File: config.mk
export PLATFORM = ihp-sg13g2
export DESIGN_NAME = thread_fetch_unit_flat
export DESIGN_NICKNAME = d
export VERILOG_FILES = /design/src/rtl/mips_core_pkg.sv /design/src/rtl/thread_fetch_unit_if.sv /design/src/rtl/thread_pc_slot.sv /design/src/rtl/thread_fetch_unit.sv /design/src/flat_wrapper.sv
export SDC_FILE = /design/constraint.sdc
export NUM_CORES = 1
export LEC_CHECK = 0
export ABC_CLOCK_PERIOD_IN_PS = 1640
export BUFFER_PORTS_ARGS = -buffer_cell sg13g2_buf_4
export CAP_MARGIN = 20
export CORE_ASPECT_RATIO = 0.9
export CORE_MARGIN = 20
export CORE_UTILIZATION = 31
export CTS_CLUSTER_DIAMETER = 60
export DETAILED_ROUTE_END_ITERATION = 16
export GPL_TIMING_DRIVEN = 0
export PLACE_DENSITY_LB_ADDON = 0.08
export SLEW_MARGIN = 5
export SYNTH_ARGS = -nofsm -noshare
export SYNTH_HDL_FRONTEND = slang
export SYNTH_SLANG_ARGS = --single-unit
export TNS_END_PERCENT = 30
File: constraint.sdc
create_clock -name clk -period 1.64 [get_ports clk]
set_input_delay 0.164 -clock clk [delete_from_list [all_inputs] [get_ports clk]]
set_output_delay 0.164 -clock clk [all_outputs]
set_load 0.005 [all_outputs]
File: src/rtl/mips_core_pkg.sv
// Shared types for the two-thread MIPS core front end.
// Latency: n/a (types and constants only).
// Backpressure: n/a.
package mips_core_pkg;

  localparam int NUM_THREADS = 2;

  typedef logic ThreadId;

  // Per-thread fetch state; HALTED is terminal until reset.
  typedef enum logic [1:0] {
    RUN     = 2'd0,
    BLOCKED = 2'd1,
    HALTED  = 2'd2
  } ThreadState;

endpackage

File: src/rtl/thread_fetch_unit_if.sv
// Bundle between the fetch unit and its neighbours (decoder, EX, CP0, I-cache).
// Latency: n/a (wires only). Perf-counter outputs exist only with FETCH_PERF_COUNTERS_EN.
// Backpressure: i_stall freezes fetch; there is no per-signal handshake.
// Modports: master = core side driving i_*, slave = fetch unit driving o_*.
interface thread_fetch_unit_if #(
  parameter int ADDR_WIDTH = 16
);
  logic                  i_stall;
  logic                  i_block_valid;
  logic                  i_block_thread;
  logic                  i_resolve_valid;
  logic                  i_resolve_thread;
  logic                  i_resolve_taken;
  logic [ADDR_WIDTH-1:0] i_resolve_target;
  logic                  i_halt_valid;
  logic                  i_halt_thread;
  logic [ADDR_WIDTH-1:0] o_pc;
  logic                  o_thread_id;
  logic                  o_valid;
  logic                  o_all_halted;
`ifdef FETCH_PERF_COUNTERS_EN
  logic [31:0]           o_fetch_cnt_t0;
  logic [31:0]           o_fetch_cnt_t1;
  logic [31:0]           o_bubble_cnt;

  modport master (
    output i_stall, i_block_valid, i_block_thread, i_resolve_valid, i_resolve_thread,
           i_resolve_taken, i_resolve_target, i_halt_valid, i_halt_thread,
    input  o_pc, o_thread_id, o_valid, o_all_halted,
           o_fetch_cnt_t0, o_fetch_cnt_t1, o_bubble_cnt
  );
  modport slave (
    input  i_stall, i_block_valid, i_block_thread, i_resolve_valid, i_resolve_thread,
           i_resolve_taken, i_resolve_target, i_halt_valid, i_halt_thread,
    output o_pc, o_thread_id, o_valid, o_all_halted,
           o_fetch_cnt_t0, o_fetch_cnt_t1, o_bubble_cnt
  );
`else
  modport master (
    output i_stall, i_block_valid, i_block_thread, i_resolve_valid, i_resolve_thread,
           i_resolve_taken, i_resolve_target, i_halt_valid, i_halt_thread,
    input  o_pc, o_thread_id, o_valid, o_all_halted
  );
  modport slave (
    input  i_stall, i_block_valid, i_block_thread, i_resolve_valid, i_resolve_thread,
           i_resolve_taken, i_resolve_target, i_halt_valid, i_halt_thread,
    output o_pc, o_thread_id, o_valid, o_all_halted
  );
`endif
endinterface

File: src/rtl/thread_pc_slot.sv
// One hardware thread's PC and ThreadState with advance/redirect/block/halt priority.
// Latency: all updates land on the next clock edge.
// Backpressure: advance_i is already qualified by the caller with the global stall.
// Ports: clk/rst, advance_i, block_i, resolve_i/taken_i/target_i, halt_i -> pc_o, state_o.
module thread_pc_slot
  import mips_core_pkg::*;
#(
  parameter int                    ADDR_WIDTH = 16,
  parameter logic [ADDR_WIDTH-1:0] RESET_PC   = '0
) (
  input  logic                  clk,
  input  logic                  rst,
  input  logic                  advance_i,
  input  logic                  block_i,
  input  logic                  resolve_i,
  input  logic                  taken_i,
  input  logic [ADDR_WIDTH-1:0] target_i,
  input  logic                  halt_i,
  output logic [ADDR_WIDTH-1:0] pc_o,
  output ThreadState            state_o
);

  ThreadState            state_q, state_d;
  logic [ADDR_WIDTH-1:0] pc_q, pc_d;

  always_ff @(posedge clk) begin
    if (rst) begin
      state_q <= RUN;
      pc_q    <= RESET_PC;
    end else begin
      state_q <= state_d;
      pc_q    <= pc_d;
    end
  end

  // Later assignments win: redirect beats pc+4, block beats resolve, halt beats all.
  always_comb begin
    state_d = state_q;
    pc_d    = pc_q;
    if (advance_i) pc_d = pc_q + ADDR_WIDTH'(4);
    if (state_q != HALTED) begin
      if (resolve_i) begin
        if (taken_i) pc_d = target_i & ~ADDR_WIDTH'(3);
        if (state_q == BLOCKED) state_d = RUN;
      end
      if (block_i) state_d = BLOCKED;
      if (halt_i)  state_d = HALTED;
    end
  end

  assign pc_o    = pc_q;
  assign state_o = state_q;

endmodule

File: src/rtl/thread_fetch_unit.sv
// Two-thread PC generation and round-robin fetch arbitration feeding I-cache and decoder.
// Latency: one cycle from selection to o_pc/o_thread_id/o_valid (registered outputs).
// Backpressure: i_stall holds o_* and freezes PC advance; block/resolve/halt still apply.
// Ports: clk, rst (sync, active high), bus (thread_fetch_unit_if.slave).
// Optional: FETCH_PERF_COUNTERS_EN adds saturating fetch/bubble counters on the bus.
module thread_fetch_unit
  import mips_core_pkg::*;
#(
  parameter int                    ADDR_WIDTH  = 16,
  parameter logic [ADDR_WIDTH-1:0] RESET_PC_T0 = 16'h0000,
  parameter logic [ADDR_WIDTH-1:0] RESET_PC_T1 = 16'h0400
) (
  input  logic               clk,
  input  logic               rst,
  thread_fetch_unit_if.slave bus
);

  logic [ADDR_WIDTH-1:0] pc_w [NUM_THREADS];
  ThreadState            st_w [NUM_THREADS];
  logic [NUM_THREADS-1:0] runnable;
  logic                  any_run;
  logic                  fetch;
  ThreadId               sel;

  ThreadId               last_q, last_d;
  logic                  valid_q, valid_d;
  logic [ADDR_WIDTH-1:0] pc_out_q, pc_out_d;
  ThreadId               tid_q, tid_d;
  logic                  all_halted_q, all_halted_d;

  // Arbiter: alternate when both are runnable, otherwise take whichever one is.
  always_comb begin
    for (int t = 0; t < NUM_THREADS; t++) runnable[t] = (st_w[t] == RUN);
    any_run = |runnable;
    sel     = (&runnable) ? ~last_q : ThreadId'(runnable[1]);
    fetch   = any_run && !bus.i_stall;
  end

  for (genvar t = 0; t < NUM_THREADS; t++) begin : g_slot
    thread_pc_slot #(
      .ADDR_WIDTH (ADDR_WIDTH),
      .RESET_PC   ((t == 0) ? RESET_PC_T0 : RESET_PC_T1)
    ) u_slot (
      .clk       (clk),
      .rst       (rst),
      .advance_i (fetch && (sel == ThreadId'(t))),
      .block_i   (bus.i_block_valid && (bus.i_block_thread == ThreadId'(t))),
      .resolve_i (bus.i_resolve_valid && (bus.i_resolve_thread == ThreadId'(t))),
      .taken_i   (bus.i_resolve_taken),
      .target_i  (bus.i_resolve_target),
      .halt_i    (bus.i_halt_valid && (bus.i_halt_thread == ThreadId'(t))),
      .pc_o      (pc_w[t]),
      .state_o   (st_w[t])
    );
  end

  always_comb begin
    last_d       = last_q;
    valid_d      = valid_q;
    pc_out_d     = pc_out_q;
    tid_d        = tid_q;
    // Halt status tracks thread state even while fetch is stalled.
    all_halted_d = (st_w[0] == HALTED) && (st_w[1] == HALTED);
    if (!bus.i_stall) begin
      valid_d  = any_run;
      pc_out_d = pc_w[sel];
      tid_d    = sel;
      if (any_run) last_d = sel;
    end
  end

  always_ff @(posedge clk) begin
    if (rst) begin
      last_q       <= 1'b1;
      valid_q      <= 1'b0;
      pc_out_q     <= '0;
      tid_q        <= 1'b0;
      all_halted_q <= 1'b0;
    end else begin
      last_q       <= last_d;
      valid_q      <= valid_d;
      pc_out_q     <= pc_out_d;
      tid_q        <= tid_d;
      all_halted_q <= all_halted_d;
    end
  end

  assign bus.o_pc         = pc_out_q;
  assign bus.o_thread_id  = tid_q;
  assign bus.o_valid      = valid_q;
  assign bus.o_all_halted = all_halted_q;

`ifdef FETCH_PERF_COUNTERS_EN
  logic [31:0] fetch_cnt_t0_q, fetch_cnt_t1_q, bubble_cnt_q;

  always_ff @(posedge clk) begin
    if (rst) begin
      fetch_cnt_t0_q <= '0;
      fetch_cnt_t1_q <= '0;
      bubble_cnt_q   <= '0;
    end else if (!bus.i_stall) begin
      if (!any_run) begin
        if (bubble_cnt_q != '1) bubble_cnt_q <= bubble_cnt_q + 32'd1;
      end else if (sel == 1'b0) begin
        if (fetch_cnt_t0_q != '1) fetch_cnt_t0_q <= fetch_cnt_t0_q + 32'd1;
      end else begin
        if (fetch_cnt_t1_q != '1) fetch_cnt_t1_q <= fetch_cnt_t1_q + 32'd1;
      end
    end
  end

  assign bus.o_fetch_cnt_t0 = fetch_cnt_t0_q;
  assign bus.o_fetch_cnt_t1 = fetch_cnt_t1_q;
  assign bus.o_bubble_cnt   = bubble_cnt_q;
`endif

endmodule

File: src/flat_wrapper.sv
// flat-port wrapper written by rule: the top's interface ports become plain ports
module thread_fetch_unit_flat import mips_core_pkg::*;
#(
  parameter int                    ADDR_WIDTH  = 16,
  parameter logic [ADDR_WIDTH-1:0] RESET_PC_T0 = 16'h0000,
  parameter logic [ADDR_WIDTH-1:0] RESET_PC_T1 = 16'h0400
)
  (clk, rst, bus_i_stall, bus_i_block_valid, bus_i_block_thread, bus_i_resolve_valid, bus_i_resolve_thread, bus_i_resolve_taken, bus_i_resolve_target, bus_i_halt_valid, bus_i_halt_thread, bus_o_pc, bus_o_thread_id, bus_o_valid, bus_o_all_halted);
  thread_fetch_unit_if #(.ADDR_WIDTH(ADDR_WIDTH)) bus_i ();
  input  logic clk;
  input  logic rst;
  input wire logic [$bits(bus_i.i_stall)-1:0] bus_i_stall;
  input wire logic [$bits(bus_i.i_block_valid)-1:0] bus_i_block_valid;
  input wire logic [$bits(bus_i.i_block_thread)-1:0] bus_i_block_thread;
  input wire logic [$bits(bus_i.i_resolve_valid)-1:0] bus_i_resolve_valid;
  input wire logic [$bits(bus_i.i_resolve_thread)-1:0] bus_i_resolve_thread;
  input wire logic [$bits(bus_i.i_resolve_taken)-1:0] bus_i_resolve_taken;
  input wire logic [$bits(bus_i.i_resolve_target)-1:0] bus_i_resolve_target;
  input wire logic [$bits(bus_i.i_halt_valid)-1:0] bus_i_halt_valid;
  input wire logic [$bits(bus_i.i_halt_thread)-1:0] bus_i_halt_thread;
  output wire logic [$bits(bus_i.o_pc)-1:0] bus_o_pc;
  output wire logic [$bits(bus_i.o_thread_id)-1:0] bus_o_thread_id;
  output wire logic [$bits(bus_i.o_valid)-1:0] bus_o_valid;
  output wire logic [$bits(bus_i.o_all_halted)-1:0] bus_o_all_halted;
  assign bus_i.i_stall = bus_i_stall;
  assign bus_i.i_block_valid = bus_i_block_valid;
  assign bus_i.i_block_thread = bus_i_block_thread;
  assign bus_i.i_resolve_valid = bus_i_resolve_valid;
  assign bus_i.i_resolve_thread = bus_i_resolve_thread;
  assign bus_i.i_resolve_taken = bus_i_resolve_taken;
  assign bus_i.i_resolve_target = bus_i_resolve_target;
  assign bus_i.i_halt_valid = bus_i_halt_valid;
  assign bus_i.i_halt_thread = bus_i_halt_thread;
  assign bus_o_pc = bus_i.o_pc;
  assign bus_o_thread_id = bus_i.o_thread_id;
  assign bus_o_valid = bus_i.o_valid;
  assign bus_o_all_halted = bus_i.o_all_halted;
  thread_fetch_unit #(.ADDR_WIDTH(ADDR_WIDTH), .RESET_PC_T0(RESET_PC_T0), .RESET_PC_T1(RESET_PC_T1)) u_core (.clk(clk), .rst(rst), .bus(bus_i));
endmodule
; Word-level counts from Yosys, hierarchy flattened
; Index checks and enable logic that the tools add are counted.
[classes]
muxes = 20
bitwise_logic = 7
order_cmp = 1
n_addsub = 2
reduce_logical = 22
n_eq_ne = 6
[op_table]
columns = cell, n
row1 = $mux W16, 11
row2 = $add A16 B3 Y16 const B, 2
row3 = $mux W2, 8
row4 = $reduce_bool A3 Y1, 4
row5 = $logic_and A1 B1 Y1, 10
row6 = $not A1 Y1, 6
row7 = $reduce_and A3 Y1, 2
row8 = $eq A2 B1 Y1 const B, 2
row9 = $eq A2 B2 Y1 const B, 2
row10 = $logic_not A2 Y1, 2
row11 = $ne A2 B2 Y1 const B, 2
row12 = $reduce_and A2 Y1, 2
row13 = $ge A2 B2 Y1 const B, 1
row14 = $not A1 Y2, 1
row15 = $reduce_or A2 Y1, 1
row16 = $logic_not A1 Y1, 1
row17 = $mux W1, 1
[word_totals]
inputBits = 26
out_inout_bits = 19
reg_bits = 56

; Logic depth before layout (Yosys ltp)
; Gate-level depths: netlist of the first run.
[logic_depth]
ltp_word = 9
ltp_mapped = 6

; Cells and area by module
; From an unflattened synthesis of the first run, not the netlist that was laid out.
[hier_totals]
cells_unflattened = 324
area_unflattened_um2 = 5238.1
[modules_own_cells]
columns = mod, area_per_inst_um2, n_inst, cells_each, seq_area_each_um2
row1 = thread_fetch_unit, 2004.9, 1, 117, 979.8
row2 = thread_pc_slot (u_core.g_slot[0].u_slot), 1618.4, 1, 104, 783.8
row3 = thread_pc_slot (u_core.g_slot[1].u_slot), 1614.7, 1, 103, 783.8

; Least setup slack after synthesis of the first run
; Ideal clock, no wire load.
[synth_timing]
path_kind = flip-flop to flip-flop
startpoint = register u_core.g_slot[0].u_slot.state_q[1]
endpoint = register u_core.g_slot[0].u_slot.pc_q[15]
path_slack_ns = 0.517
synth_period_minus_slack_ns = 1.123
stages_incl_launch_ff = 6
arrival_ns = 1.000
n_path_buf = 0
setup_time_ns = 0.123
t_required_ns = 1.517
cell_sequence = dfrbpq_1 -> or3_1 -> nor4_2 -> nand4_1 -> xor2_1 -> a21oi_1
[synth_via]
elab_chain_cells = 9
word_cells_on_any_way = 12
cone_classes = 1 x eq/ne / 5 x mux / 1 x bitwise / 5 x reduce/logical
[synth_lines]
columns = element, line_no
row1 = from (decl), thread_pc_slot.sv:23  ; ThreadState state_q, state_d;
row2 = from (signal assigned), thread_pc_slot.sv:31  ; state_q <= state_d;
row3 = $logic_not A2 Y1, thread_fetch_unit.sv:33  ; for (int t = 0; t < NUM_THREADS; t++) runnable[t] = (st_w[t] == RUN);
row4 = $reduce_and A2 Y1, thread_fetch_unit.sv:35  ; sel = (&runnable) ? ~last_q : ThreadId'(runnable[1]);
row5 = $mux W1, thread_fetch_unit.sv:35
row6 = $not A1 Y1, thread_fetch_unit.sv:46  ; .advance_i (fetch && (sel == ThreadId'(t))),
row7 = $logic_and A1 B1 Y1, thread_fetch_unit.sv:46
row8 = $mux W16, thread_pc_slot.sv:40  ; if (advance_i) pc_d = pc_q + ADDR_WIDTH'(4);
row9 = $mux W16, thread_pc_slot.sv:43  ; if (taken_i) pc_d = target_i & ~ADDR_WIDTH'(3);
row10 = $mux W16, thread_pc_slot.sv:42  ; if (resolve_i) begin
row11 = $mux W16 *, thread_pc_slot.sv:41  ; if (state_q != HALTED) begin
row12 = to (signal assigned), thread_pc_slot.sv:32  ; pc_q <= pc_d;
row13 = to (decl), thread_pc_slot.sv:24  ; logic [ADDR_WIDTH-1:0] pc_q, pc_d;
; Mark *: on every way between the ends. The rest lies on a longest branch, timed or not.
; A chain may end at the register's enable or synchronous reset.

; Worst setup path in the final report of the first run
[layout_timing]
startpoint = register u_core.g_slot[0].u_slot.state_q[1]
endpoint = register u_core.g_slot[1].u_slot.pc_q[2]
[layout_via]
elab_chain_cells = 8
word_cells_on_any_way = 10
cone_classes = 5 x mux / 5 x reduce/logical
[layout_lines]
columns = element, line_no
row1 = $logic_not A2 Y1 *, thread_fetch_unit.sv:33
row2 = $reduce_and A2 Y1 / $reduce_or A2 Y1 (equally long branches), "thread_fetch_unit.sv:35, thread_fetch_unit.sv:34"
row3 = $mux W1 / $logic_and A1 B1 Y1 (equally long branches), "thread_fetch_unit.sv:35, thread_fetch_unit.sv:36"
row4 = $logic_and A1 B1 Y1 *, thread_fetch_unit.sv:46
row5 = $mux W16 *, thread_pc_slot.sv:40
row6 = $mux W16, thread_pc_slot.sv:43
row7 = $mux W16, thread_pc_slot.sv:42
row8 = $mux W16 *, thread_pc_slot.sv:41
row9 = to (signal assigned), thread_pc_slot.sv:32
row10 = to (decl), thread_pc_slot.sv:24
; Marks and branches as above.

==> run metrics, run 1 <==
worst path arrival time=1590 ps; Max clock buf depth=2; WL final=11.18 mm; Mapped Area=0.005022 sq mm; antenna violations before repair=0; Reg clk slew, reported paths=50 ps; Initial Utilization=32.00%; vias in the first global route=2675; routed len/inst=26.05 um; CP Cell Sequence=nor2_1, a21oi_2, buf_2, buf_1, nand2_1, xor2_1, a21oi_1; slowest cell delay on critical path=260 ps; first-pass GRT wire length=between 15 and 20 mm; proportion of layout cells with a drive suffix above 1=12.35%; hold_buf cts=0; # clock sinks=50; Total Neg Setup Slack=0 ps; Setup crit end kind=flip-flop; DR vias/cell=about 5.6; hpwl dp=around 9.1 mm; Top FF cell, synth=dfrbpq_1; via count=2413; cts repair resizes=0; I/O Buffers=40; RSZ-0062 raised after global routing=false; CP max FO=8; CTS tree=done; CP delay by family, top=buffers and inverters; MaxCap Viol Count=0; die area=0.02800 sq mm; worst rel slew slack=84.51%; warnings from Yosys=1; dpl cells=414; post-synth cell types=30; Worst Max-Slew Pin Slew=388.4 ps; leakage power=608.9 nW; total design power=2.533 mW; Seq cells post-synth=50; ratio of total power to cell area=406.0 mW/mm^2; All-Layer GR Usage=5.688%; CP bufs+invs=2; worst-skew pair later-pin latency=240 ps; min setup slack post-route=~170 ps; max-slew violation count=0; Final Wtd Congestion=0.4837; Mean Syn Cell Area=16.25 sq um; chip width=174.2 um; CP Class=flip-flop to flip-flop; Startpoint Class=flip-flop; pin count of the biggest net entering global routing=9; DRC viols=0; I/O pins=45; hold crit path type=input pin to flip-flop; outcome=finished clean; worst slack at placement=135.1 ps; Initial DRC Count=101; die height=160.8 um; synth top area cells=dfrbpq_1 49%, a21oi_1 7.6%, nand2_1 5.6%, xor2_1 5.5%, mux2_1 5.4%; Root Buffer=buf_4; Synth area leader=dfrbpq_1; ant diodes=0; Final ANT Viol Nets=0; CORE AREA=around 0.016 sq mm; Min Hold Slack=approximately 100 ps; CP max-delay cell=dfrbpq_1; P&R area growth vs syn=24.21%; Final setup violation count=0; n_taps=0; post-synth top area share=between 40% and 50%; gr ovfl total=0; CTS H-tree lvls=3; fmax=between 600 and 700 MHz; final worst path period need=~1500 ps; DR pass1 iterations=4; Finished Layout Cells=429; pins over their fanout limit=0; Synth top cells by count=50 x dfrbpq_1, 42 x a21oi_1, 39 x nand2_1, 26 x o21ai_1, 19 x xor2_1; Final Net Count=451; peak supply drop=4.196 mV; setup bufs post-CTS=0; Fin. Hold Viols=0; TritonCTS buffer count=9; CP required=1750 ps; sequential cell area fraction in the yosys report=between 40% and 50%; cell with the most instances after synthesis=dfrbpq_1; Final period util=89.91%; Worst Skew=9.753 ps; synthesized instance count=309; # rows=31
-- per-stage QoR --
stage	utilization [%]	instance area (sq um)
after floorplan	-	5385
after global placement	38.02	5966
after detailed placement	38.71	6075
after CTS	39.75	6238
after global routing	39.75	6238
final	39.75	6238
-- cells by family (layout without fill, tap and decap cells) --
| family | Yosys count | in the layout | share of synthesized area [%] |
|---|---|---|---|
| simple gates | 118 | 118 | 20.99 |
| mux | 15 | 15 | 5.419 |
| buf+inv | 25 | 95 | 3.468 |
| flops | 50 | 50 | 48.77 |
| xor+xnor | 25 | 25 | 7.226 |
| compound gates | 74 | 74 | 13.84 |
| other cells | 2 | 52 | 0.2890 |
-- cell type report --
type	count	area (sq um)
clock buffer	9	130.6
inverter	6	32.66
timing repair buffer	55	689.5
fill	1023	9455
multi-input combinational	232	2384
clock inverter	6	32.66
tie	52	377.4
sequential	50	2449
buffer	19	141.5
-- path summary, 6_finish.rpt --
| check | endpoint | cells after the start | slack [ps] | from |
|---|---|---|---|---|
| worst max-delay path | u_core.g_slot[1].u_slot.pc_o[2]$_SDFF_PP0_ | 7 | 170 | u_core.g_slot[0].u_slot.state_o[1]$_SDFFE_PP0P_ |
| worst min-delay path | u_core.g_slot[0].u_slot.state_o[0]$_SDFFE_PP0P_ | 2 | 100 | bus_i_halt_valid |
| worst max register to register | u_core.g_slot[1].u_slot.pc_o[2]$_SDFF_PP0_ | 7 | 170 | u_core.g_slot[0].u_slot.state_o[1]$_SDFFE_PP0P_ |
| worst min register to register | u_core.bus.o_pc[8]$_SDFFE_PP0N_ | 2 | 310 | u_core.bus.o_pc[8]$_SDFFE_PP0N_ |
-- report_power, final --
| part | switching [mW] | internal, mW |
|---|---|---|
| logic | 0.145 | 0.136 |
| registers | 0.0413 | 1.72 |
| clock network | 0.278 | 0.213 |
| total | 0.465 | 2.07 |
-- worst register-to-register path, stage delays in order (launching register included) --
cell and delay, ps:
dfrbpq_1 260, nor2_1 140, a21oi_2 210, buf_2 150, buf_1 230, nand2_1 160
xor2_1 130, a21oi_1 80
-- metal layers --
layer | wire length (um) | global-route usage, %
Metal5 | 0 | 0
Metal4 | 146 | 0
Metal3 | 5504 | 9.982
Metal2 | 5524 | 13.11
-- state kept, by name, indices dropped and copies added, names as in the netlist --
name	count
u_core.g_slot.u_slot.pc_o	28
u_core.bus.o_thread_id	1
u_core.bus.o_valid	1
u_core.g_slot.u_slot.state_o	4
u_core.last_q	1
u_core.bus.o_all_halted	1
u_core.bus.o_pc	14
-- layout by cell type, fill, tap and decap left out, drive strengths merged --
| cell | count |
|---|---|
| nand2b | 3 |
| nand3 | 11 |
| and3 | 5 |
| dfrbpq | 50 |
| a22oi | 2 |
| nand3b | 1 |
| and2 | 7 |
| or2 | 1 |
| or3 | 2 |
| nor4 | 2 |
| inv | 12 |
| nand2 | 39 |
| a21oi | 43 |
| nor3 | 14 |
| tielo | 2 |
| tiehi | 50 |
| xor2 | 19 |
| nor2 | 16 |
| mux2 | 15 |
| nor2b | 3 |
| xnor2 | 6 |
| buf | 83 |
| a21o | 1 |
| nand4 | 10 |
| o21ai | 26 |
| and4 | 4 |
| a221oi | 2 |
Power figures use the tool's default switching activity.
==> inputs of run 2 (changes only) <==
- ABC_AREA: not set -> 1
==> run 2 against run 1 <==
The run now ends with setup timing unresolved; critical path depth rose by 5; wire length fell by 6.2%; final cell count rose by 6.5%; sequential share of layout area rose by 0.49 points; clock skew fell by 5.7 ps; combinational power rose by 24%; clock power barely moved; synthesized cell count rose by 0.97%; first-iteration DRC count fell by 17%; hold slack improved by 15 ps; critical endpoint is now u_core.g_slot[0].u_slot.pc_o[14]$_SDFF_PP0_; largest power group unchanged.
==> run metrics, run 2 <==
Initial Utilization=32.24% (+0.23 points); chip width=170.6 um (-2.1%); Worst Max-Slew Pin Slew=242.4 ps (-146.0 ps); # rows=30 (-3.2%); post-synth cell types=23 (-23%); I/O Buffers=40 (unchanged); n_taps=0 (unchanged); most frequent cells in the layout=61 x o21ai_1, 55 x buf_1, 50 x tiehi, 49 x buf_4, 47 x a21oi_1; number of cells on the critical path=12 (+5); pin count of the biggest net entering global routing=9 (unchanged); synth top area cells=dfrbpq_1 52%, o21ai_1 12%, a21oi_1 9.3%, nand2_1 4.1%, xnor2_1 4.0%; via count=2374 (-1.6%); leakage power=558.6 nW (-8.3%); post-synth top area share=51.51% (+2.7 points); outcome=complete, but fails checks; Synth area leader=dfrbpq_1; Initial DRC Count=84 (-17%); die height=157.5 um (-2.0%); Total Neg Setup Slack=-116.9 ps (-116.9 ps); dpl cells=419 (+1.2%); hold crit path type=input pin to flip-flop; worst reg2reg setup slack=-50 ps (-210 ps); I/O pins=45 (unchanged); worst rel slew slack=90.33% (+5.8 points); All-Layer GR Usage=5.623% (-0.065 points); WL final=10.49 mm (-6.2%); final worst path period need=1688 ps (+214.0 ps); Mean Syn Cell Area=15.24 sq um (-6.2%); gr ovfl total=0 (unchanged); worst path arrival time=1800 ps (+210 ps); antenna violations before repair=0 (unchanged); Fin. Hold Viols=0 (unchanged); P&R area growth vs syn=29.95%; Placed Area=0.005822 sq mm (-4.2%); DRC viols=0 (unchanged); Synth top cells by count=61 x o21ai_1, 50 x dfrbpq_1, 49 x a21oi_1, 31 x inv_1, 27 x nand2_1; ant diodes=0 (unchanged); CP Cell Sequence=nor2_2, nand2b_1, nand3_1, nor3_2, nand3_1, nor3_2, nand3_1, nor3_2, buf_1, a21oi_2, nand2b_1, a21oi_1; Finished Layout Cells=457 (+6.5%); CP delay by family, top=simple AND/OR/NAND/NOR gates; fmax=592.3 MHz (-13%); CP required=1750 ps (about the same); total design power=2.623 mW (+3.6%); Final setup violation count=5 (+5); vias in the first global route=2534 (-5.3%); Worst Skew=4.086 ps (-5.667 ps); # clock sinks=50 (unchanged); synthesized instance count=312 (+0.97%); Final ANT Viol Nets=0 (unchanged); CTS H-tree lvls=3 (unchanged); TritonCTS buffer count=9 (unchanged); first-pass GRT wire length=16.27 mm (-7.8%); Final period util=103.0% (+13 points); CORE AREA=0.01475 sq mm (-6.0%); Startpoint Class=flip-flop; Worst Setup SP=u_core.g_slot[1].u_slot.state_o[1]$_SDFFE_PP0P_; Reg clk slew, reported paths=50 ps (about the same); DR pass1 iterations=4 (unchanged); max-slew violation count=0 (unchanged); CP bufs+invs=1 (-1); slowest cell delay on critical path=200 ps (-60 ps); Setup crit end kind=flip-flop; routed len/inst=22.95 um (-12%); pins over their fanout limit=0 (unchanged); Final Net Count=479 (+6.2%); worst slack at placement=-513.7 ps (-648.8 ps); R2R depth=12 (+5); MaxCap Viol Count=0 (unchanged); RR Endpoint=u_core.g_slot[0].u_slot.pc_o[14]$_SDFF_PP0_; Seq cells post-synth=50 (unchanged); CP Class=flip-flop to flip-flop; Root Buffer=buf_4; hpwl dp=8.128 mm (-10%); proportion of layout cells with a drive suffix above 1=15.10% (+2.7 points); RSZ-0062 raised after global routing=true; peak supply drop=4.693 mV (+12%); worst flop-to-flop path startpoint=u_core.g_slot[1].u_slot.state_o[1]$_SDFFE_PP0P_; worst-skew pair later-pin latency=240 ps (about the same); CTS tree=done; Critical Path Sink=u_core.g_slot[0].u_slot.pc_o[14]$_SDFF_PP0_; CP max-delay cell=dfrbpq_2; failing checks=setup timing; hold_buf cts=0 (unchanged); Max clock buf depth=2 (unchanged); DR vias/cell=5.195 (-7.6%); die area=0.02686 sq mm (-4.1%); Top FF cell, synth=dfrbpq_1; sequential cell area fraction in the yosys report=51.51% (+2.7 points); warnings from Yosys=1 (unchanged); number of flip-flops in the largest register=28 (unchanged); commonest non-fill, non-tap cell in the layout=o21ai_1; final instance area=0.006180 sq mm (-0.93%); CP max FO=4 (-4); ratio of total power to cell area=424.4 mW/mm^2 (+4.5%); min setup slack post-route=-48.44 ps (-214.0 ps); Mapped Area=0.004756 sq mm (-5.3%); Final Wtd Congestion=0.4731 (-2.2%); cell with the most instances after synthesis=o21ai_1
-- run 2: changes by cell type in the layout (fill, tap and decap cells not counted), moves of 9 or more --
cell / previous run / this run
buf_1: 32 / 55
nand2_1: 39 / 27
mux2_1: 15 / 0
nor3_1: 14 / 3
xor2_1: 19 / 1
nand2b_1: 3 / 12
o21ai_1: 26 / 61
inv_1: 12 / 37
-- run 2: stage by stage --
stage / hold WS (ps) / util, %
2_1_floorplan: 274.4 / -
4_1_cts: 100.7 / 41.82
3_5_place_dp: 301.3 / 39.47
3_3_place_gp: 297.8 / 38.63
5_1_grt: 95.06 / 41.89
6_report: 112.8 / 41.89
-- run 2: worst min path at each step --
stage | from | endpoint | slack, ps | cells past startpoint
after floorplan | bus_i_stall | u_core.bus.o_thread_id$_SDFFE_PP0N_ | 270 | 2
after global placement | u_core.bus.o_valid$_SDFFE_PP0N_ | u_core.bus.o_valid$_SDFFE_PP0N_ | 300 | 2
after detailed placement | u_core.bus.o_thread_id$_SDFFE_PP0N_ | u_core.bus.o_thread_id$_SDFFE_PP0N_ | 300 | 2
after CTS | bus_i_stall | u_core.bus.o_valid$_SDFFE_PP0N_ | 100 | 3
after global routing | bus_i_stall | u_core.bus.o_valid$_SDFFE_PP0N_ | 100 | 3
final | bus_i_stall | u_core.bus.o_valid$_SDFFE_PP0N_ | 110 | 3
-- run 2: power breakdown --
part	switching [mW]	total, mW	internal (mW)
Combinational	0.199	0.348	0.149
Sequential	0.0328	1.78	1.75
Clock	0.280	0.494	0.214
Total	0.512	2.62	2.11
-- run 2: kinds of logic after synthesis --
| logic type | count (synthesis) | share of synthesized area [%] |
|---|---|---|
| DFF | 50 | 51.51 |
| other | 2 | 0.3052 |
| and+or+nand+nor | 83 | 15.64 |
| buffers and inverters | 49 | 6.295 |
| AOI/OAI and AO/OA | 114 | 21.97 |
| xor gates and xnor gates | 14 | 4.273 |
-- run 2: final cells by class --
type,count,area (sq um)
inverter,31,168.7
clock inverter,6,32.66
buffer,18,130.6
timing repair buffer,80,876.4
clock buffer,9,130.6
sequential,50,2457
multi-input combinational,211,2007
fill,960,8571
tie,52,377.4
-- run 2: layer usage --
layer / up-vias / GRT usage, % / routed length [um]
Metal5: - / 0 / 0
Metal4: 0 / 0.1391 / 239
Metal3: 40 / 9.496 / 4777
Metal2: 1004 / 13.32 / 5469
Metal1: 1330 / - / -
-- run 2: repair_timing --
| action | CTS | global route |
|---|---|---|
| gates resized for setup | 8 | 3 |
| endpoints found under the setup margin | 12 | 13 |
| setup buffers | 23 | 8 |
| pin swaps | 15 | 15 |
-- run 2: tightest hold or removal path, delay by kind of cell --
kind | cells | cell delay, ps
buf+inv | 1 | 70
simple gates | 1 | 30
compound gates | 1 | 50
==> inputs of run 3 (changes only) <==
- PLACE_DENSITY: not set -> 0.52
- PLACE_DENSITY_LB_ADDON: 0.08 -> not set
==> run 3 against run 2 <==
The flow still finishes with violations (setup timing); combinational power increased by 5%; sequential share of layout area down 1.4 points; critical path depth fell by 1; final cell count grew 4.8%; via count rose by 3.5%; utilization grew 1.5 points; power is 0.84% higher; clock-buffer cell count is the same; sequential cell count unchanged; largest cell class unchanged.
==> run metrics, run 3 (same netlist as run 2, synthesis figures left out) <==
final instance area=0.006399 sq mm (+3.6%); most frequent cells in the layout=73 x buf_1, 61 x o21ai_1, 50 x tiehi, 49 x buf_4, 46 x dfrbpq_1; Reg clk slew, reported paths=50 ps (about the same); All-Layer GR Usage=5.612% (-0.011 points); DR pass1 iterations=4 (unchanged); ant diodes=0 (unchanged); Placed Area=0.005822 sq mm (unchanged); CORE AREA=0.01475 sq mm (unchanged); hold-critical path endpoint=u_core.bus.o_valid$_SDFFE_PP0N_; leakage power=546.1 nW (-2.2%); RSZ-0062 raised after global routing=true; hold_buf cts=0 (unchanged); Initial Utilization=32.24% (unchanged); CP Cell Sequence=nor2_2, buf_2, nand4_1, nor3_2, nand3_1, nor3_2, nand3_1, nor3_2, nand3_1, or2_1, a21oi_2; pin count of the biggest net entering global routing=9 (unchanged); Final setup violation count=12 (+7); DR vias/cell=5.132 (-1.2%); CP delay by family, top=simple AND/OR/NAND/NOR gates; CTS tree=done; die area=0.02686 sq mm (unchanged); via count=2458 (+3.5%); CP bufs+invs=1 (unchanged); worst-skew pair later-pin latency=240 ps (about the same); CP Class=flip-flop to flip-flop; CP max-delay cell=dfrbpq_2; dpl cells=419 (unchanged); vias in the first global route=2585 (+2.0%); gr ovfl total=0 (unchanged); R2R depth=11 (-1); worst path arrival time=1900 ps (+100 ps); antenna violations before repair=0 (unchanged); Total Neg Setup Slack=-786.1 ps (-669.2 ps); die height=157.5 um (unchanged); # clock sinks=50 (unchanged); worst rel slew slack=89.52% (-0.81 points); fmax=561.0 MHz (-5.3%); DRC viols=0 (unchanged); ratio of total power to cell area=413.3 mW/mm^2 (-2.6%); number of flip-flops in the largest register=28 (unchanged); proportion of layout cells with a drive suffix above 1=16.28% (+1.2 points); peak supply drop=3.589 mV (-24%); CP required=1750 ps (about the same); worst flop-to-flop path startpoint=u_core.g_slot[1].u_slot.state_o[1]$_SDFFE_PP0P_; HP Start=bus_i_stall; min setup slack post-route=-142.4 ps (-93.96 ps); Worst Max-Slew Pin Slew=262.8 ps (+20.42 ps); failing checks=setup timing; n_taps=0 (unchanged); WL final=10.80 mm (+3.0%); Final Wtd Congestion=0.4754 (+0.49%); Fin. Hold Viols=0 (unchanged); outcome=complete, but fails checks; CP max FO=4 (unchanged); Min Hold Slack=122.3 ps (+9.446 ps); Final Net Count=501 (+4.6%); final worst path period need=1782 ps (+93.96 ps); worst reg2reg setup slack=-140 ps (-90 ps); commonest non-fill, non-tap cell in the layout=buf_1; first-pass GRT wire length=16.47 mm (+1.2%); slowest cell delay on critical path=190 ps (about the same); Root Buffer=buf_4; total design power=2.645 mW (+0.84%); P&R area growth vs syn=34.57%; Max clock buf depth=2 (unchanged); Initial DRC Count=91 (+8.3%); TritonCTS buffer count=9 (unchanged); CTS H-tree lvls=3 (unchanged); pins over their fanout limit=0 (unchanged); hold crit path type=input pin to flip-flop; hpwl dp=8.021 mm (-1.3%); Worst Skew=2.673 ps (-1.413 ps); I/O pins=45 (unchanged); Finished Layout Cells=479 (+4.8%); Startpoint Class=flip-flop; routed len/inst=22.54 um (-1.7%); Setup crit end kind=flip-flop; worst hold path depth=3 (unchanged); Final ANT Viol Nets=0 (unchanged); chip width=170.6 um (unchanged); max-slew violation count=0 (unchanged); # rows=30 (unchanged); MaxCap Viol Count=0 (unchanged); RR Endpoint=u_core.g_slot[1].u_slot.pc_o[15]$_SDFF_PP0_; I/O Buffers=40 (unchanged); Final period util=108.7% (+5.7 points)
-- run 3: worst max-delay path by stage --
stage                                                          startpoint                                           to  slack [ps]  depth (start not counted)
after global placement    u_core.g_slot[1].u_slot.state_o[1]$_SDFFE_PP0P_  u_core.g_slot[0].u_slot.pc_o[15]$_SDFF_PP0_        -480                         13
after detailed placement  u_core.g_slot[1].u_slot.state_o[1]$_SDFFE_PP0P_  u_core.g_slot[1].u_slot.pc_o[15]$_SDFF_PP0_        -500                         10
after global routing      u_core.g_slot[1].u_slot.state_o[1]$_SDFFE_PP0P_  u_core.g_slot[1].u_slot.pc_o[15]$_SDFF_PP0_        -370                         11
after CTS                 u_core.g_slot[1].u_slot.state_o[0]$_SDFFE_PP0P_  u_core.g_slot[0].u_slot.pc_o[15]$_SDFF_PP0_        -150                         13
final                     u_core.g_slot[1].u_slot.state_o[1]$_SDFFE_PP0P_  u_core.g_slot[1].u_slot.pc_o[15]$_SDFF_PP0_        -140                         11
after floorplan           u_core.g_slot[1].u_slot.state_o[1]$_SDFFE_PP0P_  u_core.g_slot[1].u_slot.pc_o[15]$_SDFF_PP0_         -90                         10
-- run 3: metal layers --
metal,global-route usage [%],part of all wire [%],up-vias,wire length (um)
Metal5,0,0,-,0
Metal4,0,1.2,0,128
Metal3,9.391,44,31,4784
Metal2,13.55,55,1056,5886
Metal1,-,-,1371,-
-- run 3: per-stage QoR --
stage | worst slack [ps] | utilization [%]
after floorplan | -93.49 | -
after global placement | -480.1 | 38.63
after detailed placement | -497.2 | 39.47
after CTS | -152.3 | 42.44
after global routing | -369.2 | 43.38
final | -142.4 | 43.38
-- run 3: power breakdown --
part	total (mW)	switching (mW)	internal, mW
registers	1.78	0.0328	1.75
clock network	0.499	0.285	0.214
logic	0.366	0.209	0.158
total	2.64	0.526	2.12
-- run 3: worst register-to-register path: stages (launching register included) --
cell and delay [ps]:
dfrbpq_2 190, nor2_2 80, buf_2 100, nand4_1 160
nor3_2 180, nand3_1 140, nor3_2 150, nand3_1 150
nor3_2 150, nand3_1 160, or2_1 150, a21oi_2 60
-- run 3: layout make-up --
type	count	area [sq um]
clock buffers	9	130.6
inverters	31	170.6
clock inverters	6	32.66
flip-flops and latches	50	2457
repair buffers	102	1072
fillers	945	8352
plain buffers	18	130.6
multi-input cells	211	2028
tie cells	52	377.4
-- run 3: repair_timing --
action / CTS / global route
setup endpoints to repair: 12 / 14
setup buffers: 35 / 17
resized for setup: 8 / 13
pin swaps: 12 / 16
